## config.mk

```make
export PLATFORM = asap7
export DESIGN_NAME = pc_select_fsm
export DESIGN_NICKNAME = d
export VERILOG_FILES = /design/src/rtl/pc_select_fsm.sv
export SDC_FILE = /design/constraint.sdc
export NUM_CORES = 1
export LEC_CHECK = 0
export ABC_AREA = 1
export BUFFER_PORTS_ARGS = -buffer_cell BUFx2_ASAP7_75t_R
export CAP_MARGIN = 10
export CORE_MARGIN = 1.2
export CORE_UTILIZATION = 45
export CORNER = BC
export CTS_BUF_LIST = BUFx4_ASAP7_75t_R BUFx8_ASAP7_75t_R BUFx16f_ASAP7_75t_R
export DETAILED_ROUTE_END_ITERATION = 7
export PLACE_DENSITY = 0.95
export SLEW_MARGIN = 10
export SYNTH_ARGS = -nofsm -noshare
export SYNTH_HDL_FRONTEND = slang
export SYNTH_SLANG_ARGS = --single-unit
```

## constraint.sdc

```tcl
# times in ps, capacitances in fF
create_clock -name CLK -period 349 [get_ports CLK]
set_input_delay 17.45 -clock CLK [delete_from_list [all_inputs] [get_ports CLK]]
set_output_delay 17.45 -clock CLK [all_outputs]
set_load 0.5 [all_outputs]
```

## src/rtl/pc_select_fsm.sv

```systemverilog
// Multicycle FETCH/EXEC/TRAP control for the PC-select mux, with interrupt sync/latch and CSR strobes.
// Optional: define ILLEGAL_OP_TRAP_EN to trap on unsupported opcodes.
module pc_select_fsm #(
    parameter int INTR_SYNC_STAGES = 2
) (
    input  logic        CLK,
    input  logic        RST,
    input  logic [31:0] ir,
    input  logic        br_eq,
    input  logic        br_lt,
    input  logic        br_ltu,
    input  logic        intr,
    input  logic        csr_mie,
    output logic [2:0]  pcSource,
    output logic        pc_write,
    output logic        mem_rden1,
    output logic        mepc_we,
    output logic        mie_clr,
    output logic        mie_set,
    output logic        trap_busy
);

    typedef enum logic [1:0] {FETCH, EXEC, TRAP} state_t;

    localparam logic [6:0] OP_LUI    = 7'b0110111;
    localparam logic [6:0] OP_AUIPC  = 7'b0010111;
    localparam logic [6:0] OP_JAL    = 7'b1101111;
    localparam logic [6:0] OP_JALR   = 7'b1100111;
    localparam logic [6:0] OP_BRANCH = 7'b1100011;
    localparam logic [6:0] OP_LOAD   = 7'b0000011;
    localparam logic [6:0] OP_STORE  = 7'b0100011;
    localparam logic [6:0] OP_IMM    = 7'b0010011;
    localparam logic [6:0] OP_OP     = 7'b0110011;
    localparam logic [6:0] OP_SYSTEM = 7'b1110011;

    state_t state, state_next;

    logic [INTR_SYNC_STAGES-1:0] intr_sync;
    logic intr_prev, intr_edge;
    logic pending, pending_clr;
    logic trap_ill, trap_ill_next;

    logic [6:0] opcode;
    logic [2:0] funct3;
    logic       br_taken, is_mret, illegal;

    assign opcode = ir[6:0];
    assign funct3 = ir[14:12];
    assign is_mret = (opcode == OP_SYSTEM) && (funct3 == 3'b000) && (ir[31:20] == 12'h302);

    logic unused_ir;
    assign unused_ir = ^{ir[19:15], ir[11:7]};

    always_comb begin
        br_taken = 1'b0;
        case (funct3)
            3'b000:  br_taken = br_eq;
            3'b001:  br_taken = !br_eq;
            3'b100:  br_taken = br_lt;
            3'b101:  br_taken = !br_lt;
            3'b110:  br_taken = br_ltu;
            3'b111:  br_taken = !br_ltu;
            default: br_taken = 1'b0;
        endcase
    end

`ifdef ILLEGAL_OP_TRAP_EN
    always_comb begin
        illegal = 1'b1;
        case (opcode)
            OP_LUI, OP_AUIPC, OP_JAL, OP_JALR, OP_LOAD,
            OP_STORE, OP_IMM, OP_OP, OP_SYSTEM: illegal = 1'b0;
            OP_BRANCH: illegal = (funct3[2:1] == 2'b01);
            default:   illegal = 1'b1;
        endcase
    end
`else
    assign illegal = 1'b0;
`endif

    // The edge flop watches the last synchroniser stage so a held level yields one pulse.
    always_ff @(posedge CLK or posedge RST) begin
        if (RST) begin
            intr_sync <= '0;
            intr_prev <= 1'b0;
        end else begin
            intr_sync <= {intr_sync[INTR_SYNC_STAGES-2:0], intr};
            intr_prev <= intr_sync[INTR_SYNC_STAGES-1];
        end
    end

    assign intr_edge = intr_sync[INTR_SYNC_STAGES-1] & ~intr_prev;

    always_ff @(posedge CLK or posedge RST) begin
        if (RST) begin
            state    <= FETCH;
            pending  <= 1'b0;
            trap_ill <= 1'b0;
        end else begin
            state    <= state_next;
            pending  <= intr_edge | (pending & ~pending_clr);
            trap_ill <= trap_ill_next;
        end
    end

    always_comb begin
        state_next    = state;
        trap_ill_next = trap_ill;
        pending_clr   = 1'b0;
        pcSource      = 3'd0;
        pc_write      = 1'b0;
        mem_rden1     = 1'b0;
        mepc_we       = 1'b0;
        mie_clr       = 1'b0;
        mie_set       = 1'b0;
        trap_busy     = 1'b0;
        case (state)
            FETCH: begin
                mem_rden1  = 1'b1;
                state_next = EXEC;
            end
            EXEC: begin
                pc_write = 1'b1;
                case (opcode)
                    OP_JAL:    pcSource = 3'd3;
                    OP_JALR:   pcSource = 3'd1;
                    OP_BRANCH: pcSource = br_taken ? 3'd2 : 3'd0;
                    OP_SYSTEM: begin
                        if (is_mret) begin
                            pcSource = 3'd5;
                            mie_set  = 1'b1;
                        end
                    end
                    default:   pcSource = 3'd0;
                endcase
                if (illegal) begin
                    pcSource      = 3'd0;
                    mie_set       = 1'b0;
                    state_next    = TRAP;
                    trap_ill_next = 1'b1;
                end else if (pending && csr_mie) begin
                    state_next    = TRAP;
                    trap_ill_next = 1'b0;
                end else begin
                    state_next    = FETCH;
                end
            end
            TRAP: begin
                pcSource    = 3'd4;
                pc_write    = 1'b1;
                mepc_we     = 1'b1;
                mie_clr     = 1'b1;
                trap_busy   = 1'b1;
                // An illegal-opcode trap leaves a latched interrupt for the next EXEC.
                pending_clr = !trap_ill;
                state_next  = FETCH;
            end
            default: state_next = FETCH;
        endcase
        if (RST) begin
            pcSource  = 3'd0;
            pc_write  = 1'b0;
            mem_rden1 = 1'b0;
            mepc_we   = 1'b0;
            mie_clr   = 1'b0;
            mie_set   = 1'b0;
            trap_busy = 1'b0;
        end
    end

endmodule

```

Yosys cells after proc, flatten, opt, wreduce, memory -nomap -nowiden
Index checks and enable logic that the tools add are counted.
{"block": "word_totals", "ff_bits": 6, "latchBits": 0, "ram_bits": 0, "mem_bits_ro": 0, "in_bits": 39, "output_inout_bits": 9, "n_memories": 0}
{"block": "op_classes", "addsub": 0, "multipliers": 0, "div_mod_pow": 0, "magnitude_cmp": 0, "n_eq_ne": 12, "n_shift": 0, "n_mux": 18, "bitwise": 5, "reduce_logical": 9}
{"op": "equality test 7 bit, second input constant", "n": 4}
{"op": "equality test 12 x 10 -> 1 bit, second input constant", "n": 1}
{"op": "equality test 3 bit, second input constant", "n": 4}
{"op": "case mux 3 bit (4 select lines)", "n": 1}
{"op": "two-way mux 1 bit", "n": 10}
{"op": "two-way mux 3 bit", "n": 2}
{"op": "case mux 1 bit (6 select lines)", "n": 1}
{"op": "case mux 3 bit (2 select lines)", "n": 1}
{"op": "two-way mux 2 bit", "n": 2}
{"op": "case mux 2 bit (2 select lines)", "n": 1}
{"op": "equality test 3 x 1 -> 1 bit, second input constant", "n": 1}
{"op": "logical AND 1 bit", "n": 3}
{"op": "logical NOT 1 bit", "n": 3}
{"op": "logical NOT 3 bit", "n": 1}
{"op": "AND 1 bit", "n": 2}
{"op": "equality test 2 x 1 -> 1 bit, second input constant", "n": 1}
{"op": "equality test 2 bit, second input constant", "n": 1}
{"op": "logical NOT 2 bit", "n": 1}
{"op": "NOT 1 bit", "n": 2}
{"op": "OR reduction 2 bit", "n": 1}
{"op": "bitwise OR 1 bit", "n": 1}

Logic depth before layout (Yosys ltp)
Gate-level depths: netlist of the first run.
{"block": "logic_depth", "depth_word": 7, "depth_mapped": 6, "depth_no_buf": 6}

Worst setup path before layout of the first run
Ideal clock, no wire load.
{"block": "synth_timing", "kind": "reg-to-output", "from": "register state[0]", "to": "output port pcSource[1]", "t_arrival_ps": 119.8, "required_time_ps": 331.6, "path_slack_ps": 211.8, "path_stages_with_launch": 6, "cell_sequence": "DFFASRHQNx1 > NOR3x1 > NAND2x1 > NOR2x1 > NAND2x1 > OAI21x1"}
{"block": "synth_via", "elab_chain_len": 3, "elab_cells_between_ends": 4, "classes_between": "eq/ne: 2; mux: 2"}
{"element": "start, declared", "line_no": "36", "text": "state_t state, state_next;"}
{"element": "start signal, assigned", "line_no": "100", "text": "state <= state_next;"}
{"element": "equality test 2 bit / equality test 2 x 1 -> 1 bit (equally long branches)", "line_no": "117", "text": "case (state)"}
{"element": "case mux 3 bit (2 select lines) (*)", "line_no": "117"}
{"element": "two-way mux 3 bit (*)", "line_no": "160", "text": "if (RST) begin"}
{"element": "end, declared", "line_no": "14", "text": "output logic [2:0] pcSource,"}
Mark *: on every way between the ends. The rest lies on a longest branch, timed or not.

Worst setup path in the final report of the first run
Same ends and word-level chain as after synthesis.

==> impl_metrics.tcl, run 1 <==
set metrics [dict create \
    yosysTopAreaCell "DFFASRHQNx1" \
    cp-start-kind "flop" \
    syn_area_um2 8.763 \
    fin_nets 161 \
    placed_cells 143 \
    rsz0062_at_grt "false" \
    netlist_top_cells_area "DFFASRHQNx1 (26%), NAND2x1 (15%), NOR2x1 (9.0%)" \
    reg2reg_to "pending" \
    initial_core_util_pct 50.09 \
    cts_max_level 1 \
    fp-row-count 15 \
    path_cells "NOR3x1 -> NAND2x1 -> NOR2x1 -> NAND2x1 -> OAI21x1 -> BUFx2" \
    cts-root-to-sink-buffers 2 \
    grt_overflow_total 0 \
    report.final.slew_viol_count 0 \
    critical_path.top_delay_family "simple AND/OR/NAND/NOR gates" \
    cts-resized-gates 0 \
    synth_seq_cells 6 \
    maxCapViolations 0 \
    globalplace.congestion 0.4606 \
    power_density_nw_per_um2 9345 \
    drtIter0Drc 0 \
    grt_pass1_vias 845 \
    die_h_um 6.812 \
    timing.hold.ws_ps 2.424 \
    cp.required_ps 332 \
    path_depth 6 \
    routed-via-count 770 \
    io_buffer_count 37 \
    final_cells 150 \
    grt.total_usage_pct 5.759 \
    antenna_cells 0 \
    clock-root-buffer "BUFx4" \
    ios 48 \
    power.leakage_uw 0.006766 \
    dpl.hpwl_um 182.5 \
    rrSetupSlack_ps 236 \
    end_kind "output pin" \
    wl_um 192 \
    clkLatencyLatePin_ps 33 \
    grt_max_degree 9 \
    route.detailed.drc 0 \
    final.min_clock_period_ps 194.8 \
    dieArea_um2 46.40 \
    grt_first_pass_wirelength_um 326 \
    holdCritPathClass "primary input to async pin" \
    dp_worst_setup_slack_ps 191.3 \
    clkSlewWorstSetupHoldPaths_ps 8 \
    setup_viol 0 \
    fmax_ghz 5.134 \
    ys_seq_area_share_pct 25.96 \
    cp.arrival_ps 177 \
    fin_worst_skew_ps 0.7124 \
    cp-startpoint "state[0]" \
    cts_tree "done" \
    cts_inserted_buffers 3 \
    status "finished clean" \
    drt.antenna.violating_nets 0 \
    ir_drop_mv 2.999 \
    multi_input_area_um2 5.570 \
    drive_above_1_share_pct 48.33 \
    ys_types 19 \
    fin_ws_ps 154.2 \
    r2r_cells 2 \
    nFillCells 94 \
    fin_setup_tns_ps 0 \
    worstSetupPathType "flop to output pin" \
    vias_per_cell 5.133 \
    wire_per_inst_um 1.280 \
    syn_to_final_growth_pct 48.41 \
    critPathMostFrequentCell "NAND2x1" \
    ys_warn_count 1 \
    cpMaxStageDelayCell "DFFASRHQNx1" \
    final.period_utilization_pct 55.81 \
    synth_top_area_share_pct 25.96 \
    regArea_um2 2.274 \
    cp.buffers_inverters 1 \
    critPathMaxFanout 5 \
    synth.avg_cell_area_um2 0.1200 \
    coreArea_um2 17.50 \
    dieWidth_um 6.812 \
    critical_path.endpoint "pcSource[1]" \
    cts_num_sinks 6 \
    rr_startpoint "state[0]" \
    slew_headroom_pct 84.70 \
    syn_inst 73 \
    p_total_uw 121.5 \
    slowest_delay_ps 59 \
    hold_viol_final 0 \
    first_pass_iters 1 \
    worst_pin_slew_ps 48.95 \
]
## state kept, by name (all words and copies together) (netlist names)
name       flops
state          2
intr_sync      2
pending        1
intr_prev      1
## synth_stat cells, drive strengths merged
library cell / instances
OAI21: 3
INV: 13
TIEHI: 1
AND2: 1
BUF: 2
NOR3: 4
OR2: 2
AOI21: 4
NAND2: 18
NOR2: 12
AND3: 3
NAND3: 3
AO22: 1
DFFASRHQN: 6
## repair_timing
action,4_1_cts,5_1_grt
setup buffers,0,0
hold buffers,4,0
hold endpoints to repair,8,0
## final cells by class
type | instances | area share, %
Clock buffer | 3 | 2.354
Inverter | 13 | 5.605
Multi-Input combinational cell | 51 | 42.82
Sequential cell | 6 | 17.49
Tap cell | 30 | 6.726
Tie cell | 6 | 2.018
Timing Repair Buffer | 41 | 22.98
## per-stage QoR
step / util [%] / area, µm²
global route: 74.33 / 13.01
CTS: 74.33 / 13.01
global placement: 70.92 / 12.41
finish: 74.33 / 13.01
floorplan: - / 8.981
detailed placement: 70.92 / 12.41
## placed cells by master, fill, tap and decap left out, types with 2 or more instances in the layout
| master | instances |
|---|---|
| BUFx2 | 41 |
| BUFx4 | 3 |
| DFFASRHQNx1 | 6 |
| NOR2x2 | 3 |
| NAND2x2 | 3 |
| NAND3x1 | 3 |
| INVx1 | 8 |
| TIEHIx1 | 6 |
| INVx2 | 3 |
| AOI21x1 | 4 |
| AND3x1 | 3 |
| NAND2x1 | 15 |
| NOR2x1 | 9 |
| OAI21x1 | 3 |
| NOR3x1 | 4 |
| OR2x2 | 2 |
## where the power goes
group	internal (µW)	total [µW]	switching [µW]	leakage, µW
sequential	31.4	39.8	8.35	0.000709
combinational	25.3	52.7	27.4	0.00583
clock	20.4	29.0	8.64	0.000228
total	77.1	122	44.4	0.00677
## worst reg2reg max path, stage delays in order (launching register included)
cell and delay, ps:
DFFASRHQNx1 59, NAND2x1 22, AO22x1 19
## metal layers
layer	track usage (%)	vias up	wire length [µm]
M7	0	-	0
M6	0	0	0
M5	4.207	0	20
M4	2.759	22	22
M3	11.52	53	90
M2	9.898	385	59
M1	-	310	-
## cells by family after synthesis
group	share of synthesized area, %
AOI/OAI and AO/OA	10.82
buffers and inverters	9.983
DFF	25.96
other	0.4992
and+or+nand+nor	52.75
## how the worst min path moves through the flow
stage               start           end  slack [ps]  cells after the start
global placement     intr  intr_sync[0]          18                      1
finish                RST       pending           2                      3
global route          RST       pending           3                      3
detailed placement   intr  intr_sync[0]          19                      1
floorplan             RST     intr_prev           4                      1
CTS                   RST       pending           2                      3
Note: power is estimated with default switching activity, not from simulation.
==> inputs of run 2 (changes only) <==
--- a/config.mk
+++ b/config.mk
@@ -9,11 +9,11 @@
 export BUFFER_PORTS_ARGS = -buffer_cell BUFx2_ASAP7_75t_R
 export CAP_MARGIN = 10
 export CORE_MARGIN = 1.2
-export CORE_UTILIZATION = 45
+export CORE_UTILIZATION = 38
 export CORNER = BC
 export CTS_BUF_LIST = BUFx4_ASAP7_75t_R BUFx8_ASAP7_75t_R BUFx16f_ASAP7_75t_R
 export DETAILED_ROUTE_END_ITERATION = 7
-export PLACE_DENSITY = 0.95
+export PLACE_DENSITY = 0.87
 export SLEW_MARGIN = 10
 export SYNTH_ARGS = -nofsm -noshare
 export SYNTH_HDL_FRONTEND = slang
==> constraint.sdc (replaced) <==
# times in ps, capacitances in fF
create_clock -name CLK -period 165 [get_ports CLK]
set_input_delay 8.25 -clock CLK [delete_from_list [all_inputs] [get_ports CLK]]
set_output_delay 8.25 -clock CLK [all_outputs]
set_load 0.5 [all_outputs]
==> impl_metrics.tcl, run 2 (synthesized netlist as in run 1, its figures left out) <==
set metrics [dict create \
    coreArea_um2 21.81 \
    vias_per_cell 4.683 \
    status "complete, but fails checks" \
    power_density_nw_per_um2 21740 \
    report.final.slew_viol_count 0 \
    holdCritStartpoint "csr_mie" \
    end_kind "output pin" \
    clkLatencyLatePin_ps 33 \
    worstSetupPathType "flop to output pin" \
    setup_viol 7 \
    fmax_ghz 5.765 \
    cp-start-kind "flop" \
    fp-row-count 17 \
    dieWidth_um 7.202 \
    slew_headroom_pct 89.74 \
    syn_to_final_growth_pct 61.89 \
    io_buffer_count 37 \
    dp_worst_setup_slack_ps 16.95 \
    ios 48 \
    final.period_utilization_pct 105.1 \
    worst_pin_slew_ps 32.83 \
    die_h_um 7.202 \
    grt_max_degree 7 \
    cpMaxStageDelayCell "DFFASRHQNx1" \
    routed-via-count 768 \
    drive_above_1_share_pct 53.08 \
    cts_max_level 1 \
    ir_drop_mv 6.283 \
    fin_nets 171 \
    drt.antenna.violating_nets 0 \
    multi_input_area_um2 5.701 \
    dpl_cell_area_um2 12.52 \
    globalplace.congestion 0.4627 \
    rsz0062_at_grt "true" \
    rr_startpoint "state[1]" \
    first_pass_iters 3 \
    regArea_um2 2.274 \
    clkSlewWorstSetupHoldPaths_ps 8 \
    path_cells "INVx4 -> NOR2x2 -> NAND2x2 -> NOR2x2 -> NAND3x1 -> OAI21x1 -> BUFx3" \
    grt_pass1_vias 870 \
    placed_cells 147 \
    final_common_cell "BUFx2" \
    rrSetupSlack_ps 48 \
    slowest_delay_ps 50 \
    hold_viol_final 0 \
    cts_tree "done" \
    power.leakage_uw 0.007716 \
    grt_overflow_total 0 \
    critPathMostFrequentCell "NOR2x2" \
    final.min_clock_period_ps 173.4 \
    dieArea_um2 51.87 \
    cts_inserted_buffers 3 \
    fin_worst_skew_ps 0.5275 \
    grt_first_pass_wirelength_um 326 \
    holdCritPathClass "primary input to flop" \
    antenna_cells 0 \
    final_cells 164 \
    clock-root-buffer "BUFx4" \
    critPathMaxFanout 3 \
    wl_um 192 \
    cp-startpoint "state[1]" \
    drtIter0Drc 3 \
    mostFrequentLayoutCells "BUFx2 (41), NAND2x1 (15), NOR2x1 (9), BUFx3 (9), INVx1 (8)" \
    dpl.hpwl_um 173.9 \
    reg_top3 "intr_sync x2, state x2" \
    wire_per_inst_um 1.171 \
    maxCapViolations 0 \
    grt.total_usage_pct 5.135 \
    cp.arrival_ps 165 \
    cp.required_ps 157 \
    final_area_um2 14.19 \
    nFillCells 141 \
    cts-root-to-sink-buffers 2 \
    cts_num_sinks 6 \
    fin_ws_ps -8.448 \
    route.detailed.drc 0 \
    initial_core_util_pct 40.18 \
    violations "negative setup slack" \
]
run 2: cell types whose count changed in the layout (fill, tap and decap cells not counted):
cell,delta
BUFx3,+9
BUFx6f,+1
NOR3x1,-1
NOR3x2,+1
run 2: power breakdown:
part | switching (µW) | leakage, µW | total [µW] | internal, µW
Sequential | 7.88 | 0.000709 | 74.3 | 66.4
Combinational | 81.6 | 0.00678 | 172 | 90.6
Clock | 18.8 | 0.000228 | 61.9 | 43.1
Total | 108 | 0.00772 | 308 | 200
run 2: worst max-delay path, delay by kind of cell (launching register included):
kind                   cells  cell delay [ps]
AO/OA/AOI/OAI              1               10
buffers and inverters      2               27
AND/OR/NAND/NOR            4               44
flip-flops                 1               50
run 2: layout make-up:
cell class	count	area share, %
clock buffer	3	2.158
inverter	13	5.139
multi-input combinational	51	40.19
sequential	6	16.03
tap	34	6.989
tie	6	1.850
timing repair buffer	51	27.65
run 2: per-layer routing:
metal / part of all wire, % / wire length [µm] / vias up / track usage, %
M4: 7.3 / 14 / 24 / 1.802
M6: 0 / 0 / 0 / 0
M7: 0 / 0 / - / 0
M3: 51 / 98 / 42 / 11.28
M2: 28 / 54 / 373 / 7.475
M5: 13 / 24 / 0 / 4.710
M1: - / - / 329 / -
run 2: what timing repair did:
action,CTS,global route
setup endpoints to repair,5,4
hold buffers,7,0
setup buffers,5,2
gates resized for setup,3,1
hold endpoints to repair,8,0
pin swaps,2,3
run 2: worst paths after layout:
path	depth (start not counted)	endpoint
max	7	pcSource[1]
max in group asynchronous	4	intr_sync[1]
max reg2reg	4	state[1]
min reg2reg	1	intr_sync[1]
min	4	state[1]
min in group asynchronous	4	state[1]
run 2: per-stage QoR:
step / util [%] / total power (µW) / TNS [ps] / hold WS, ps
after floorplan: - / 156.3 / 0 / -5.422
after global placement: 57.42 / 192.5 / 0 / 9.369
after detailed placement: 57.42 / 195.2 / 0 / 9.381
after CTS: 64.17 / 300.9 / -19.44 / 8.726
after global routing: 65.04 / 322.0 / -90.55 / 9.883
final: 65.04 / 308.4 / -41.69 / 9.295
==> inputs of run 3 (changes only) <==
--- a/config.mk
+++ b/config.mk
@@ -8,12 +8,11 @@
 export ABC_AREA = 1
 export BUFFER_PORTS_ARGS = -buffer_cell BUFx2_ASAP7_75t_R
 export CAP_MARGIN = 10
-export CORE_MARGIN = 1.2
-export CORE_UTILIZATION = 38
+export CORE_UTILIZATION = 45
 export CORNER = BC
 export CTS_BUF_LIST = BUFx4_ASAP7_75t_R BUFx8_ASAP7_75t_R BUFx16f_ASAP7_75t_R
 export DETAILED_ROUTE_END_ITERATION = 7
-export PLACE_DENSITY = 0.87
+export PLACE_DENSITY = 0.95
 export SLEW_MARGIN = 10
 export SYNTH_ARGS = -nofsm -noshare
 export SYNTH_HDL_FRONTEND = slang
==> constraint.sdc (replaced) <==
# times in ps, capacitances in fF
create_clock -name CLK -period 210 [get_ports CLK]
set_input_delay 10.5 -clock CLK [delete_from_list [all_inputs] [get_ports CLK]]
set_output_delay 10.5 -clock CLK [all_outputs]
set_load 0.5 [all_outputs]
==> impl_metrics.tcl, run 3 (synthesized netlist as in run 1, its figures left out) <==
set metrics [dict create \
    critical_path.top_delay_family "simple AND/OR/NAND/NOR gates" \
    p_sw_uw 72.70 \
    p_int_uw 128.4 \
    holdCritPathClass "primary input to flop" \
    cts-resized-gates 0 \
    coreArea_um2 18.90 \
    combPwrFrac_pct 43.7 \
    hold_viol_final 0 \
    worstSetupPathType "flop to output pin" \
    clkSlewWorstSetupHoldPaths_ps 8 \
    p_total_uw 201.1 \
    path_depth 6 \
    syn_to_final_growth_pct 49.91 \
    rrSetupSlack_ps 98 \
    dieWidth_um 6.412 \
    grt.total_usage_pct 5.724 \
    final_common_cell "BUFx2" \
    cp-start-kind "flop" \
    cts-root-to-sink-buffers 2 \
    vias_per_cell 4.765 \
    drt.antenna.violating_nets 0 \
    antenna_cells 0 \
    cts_setup_buffers 0 \
    swShare_pct 36.14 \
    pwr-share-seq_pct 32.6 \
    dp_worst_setup_slack_ps 60.64 \
    cp.required_ps 200 \
    setup_viol 0 \
    fmax_ghz 5.387 \
    cts_inserted_buffers 3 \
    cpMaxStageDelayCell "DFFASRHQNx1" \
    power_density_nw_per_um2 15310 \
    final.period_utilization_pct 88.40 \
    fin_setup_tns_ps 0 \
    fin_ws_ps 24.37 \
    route.detailed.drc 0 \
    io_buffer_count 37 \
    first_pass_iters 2 \
    globalplace.congestion 0.4622 \
    holdCritStartpoint "csr_mie" \
    cp.arrival_ps 175 \
    path_cells "NOR3x1 -> NAND2x1 -> NOR2x1 -> NAND2x1 -> OAI21x1 -> BUFx2" \
    cts_tree "done" \
    fin_nets 162 \
    ir_drop_mv 4.527 \
    rsz0062_at_grt "false" \
    clkLatencyLatePin_ps 33 \
    critPathMostFrequentCell "NAND2x1" \
    fp-row-count 16 \
    final.min_clock_period_ps 185.6 \
    slowest_delay_ps 57 \
    drive_above_1_share_pct 48.76 \
    drtIter0Drc 6 \
    min_to "state[1]" \
    worst_pin_slew_ps 46.48 \
    dpl.hpwl_um 161 \
    wl_um 171 \
    clock-root-buffer "BUFx4" \
    critPathMaxFanout 5 \
    fin_worst_skew_ps 0.5320 \
    rr_startpoint "state[0]" \
    cp.buffers_inverters 1 \
    power.leakage_uw 0.006809 \
    end_kind "output pin" \
    die_h_um 6.412 \
    initial_core_util_pct 46.37 \
    min_path_cells 3 \
    holdBufCountCts 5 \
    ios 48 \
    slew_headroom_pct 85.47 \
    reg2reg_to "pending" \
    r2r_cells 2 \
    grt_first_pass_wirelength_um 308 \
    grt_overflow_total 0 \
    grt_max_degree 9 \
    routed-via-count 729 \
    cts_max_level 1 \
    mostFrequentLayoutCells "BUFx2 (42), NAND2x1 (15), NOR2x1 (9)" \
    status "finished clean" \
    dieArea_um2 41.11 \
    maxCapViolations 0 \
    wire_per_inst_um 1.118 \
    cts_num_sinks 6 \
    power_frac_clock_pct 23.7 \
    grt_pass1_vias 837 \
    report.final.slew_viol_count 0 \
    reg_top3 "intr_sync x2, state x2" \
]
[run 3: changes by cell type in the layout (fill, tap and decap cells not counted), sizes merged]
cell,change
BUF,-9
[run 3: metal layers]
layer | up-vias | global-route usage, % | routed length (µm)
M1 | 312 | - | -
M2 | 349 | 10.95 | 54
M3 | 44 | 11.27 | 81
M4 | 24 | 1.515 | 12
M5 | 0 | 4.451 | 22
M6 | 0 | 0 | 0
M7 | - | 0 | 0
[run 3: worst max-delay path by stage]
stage                        to     start  slack, ps
floorplan           pcSource[1]  state[0]         80
global placement    pcSource[1]  state[0]         62
detailed placement  pcSource[1]  state[0]         61
CTS                 pcSource[1]  state[0]         25
global route        pcSource[1]  state[0]         18
finish              pcSource[1]  state[0]         24
[run 3: final cells by class]
cell class	count	area (µm²)
fillers	101	5.759
inverters	13	0.7290
clock buffers	3	0.3062
repair buffers	42	3.062
tie cells	6	0.2624
flip-flops and latches	6	2.274
multi-input cells	51	5.570
well taps	32	0.9331
[run 3: stage by stage]
stage / util [%] / instance area (µm²) / hold slack (ps) / std cells
after CTS: 69.52 / 13.14 / 0.2898 / 153
after floorplan: - / 8.981 / -3.172 / 78
after detailed placement: 65.97 / 12.47 / 11.61 / 145
after global placement: 65.97 / 12.47 / 11.59 / 145
final: 69.52 / 13.14 / 0.8544 / 153
after global routing: 69.52 / 13.14 / 0.7416 / 153
[run 3: power groups by stage]
stage	logic (µW)	registers (µW)	clock network, µW
global route	92.9	66.2	49.7
finish	88.0	65.5	47.6
floorplan	57.6	65.1	0
CTS	88.8	65.6	47.7
detailed placement	86.4	66.3	0
global placement	85.0	65.6	0
[run 3: tightest hold or removal path: stages]
cell    delay [ps]
BUFx2           10
BUFx2           12
AND3x1          12
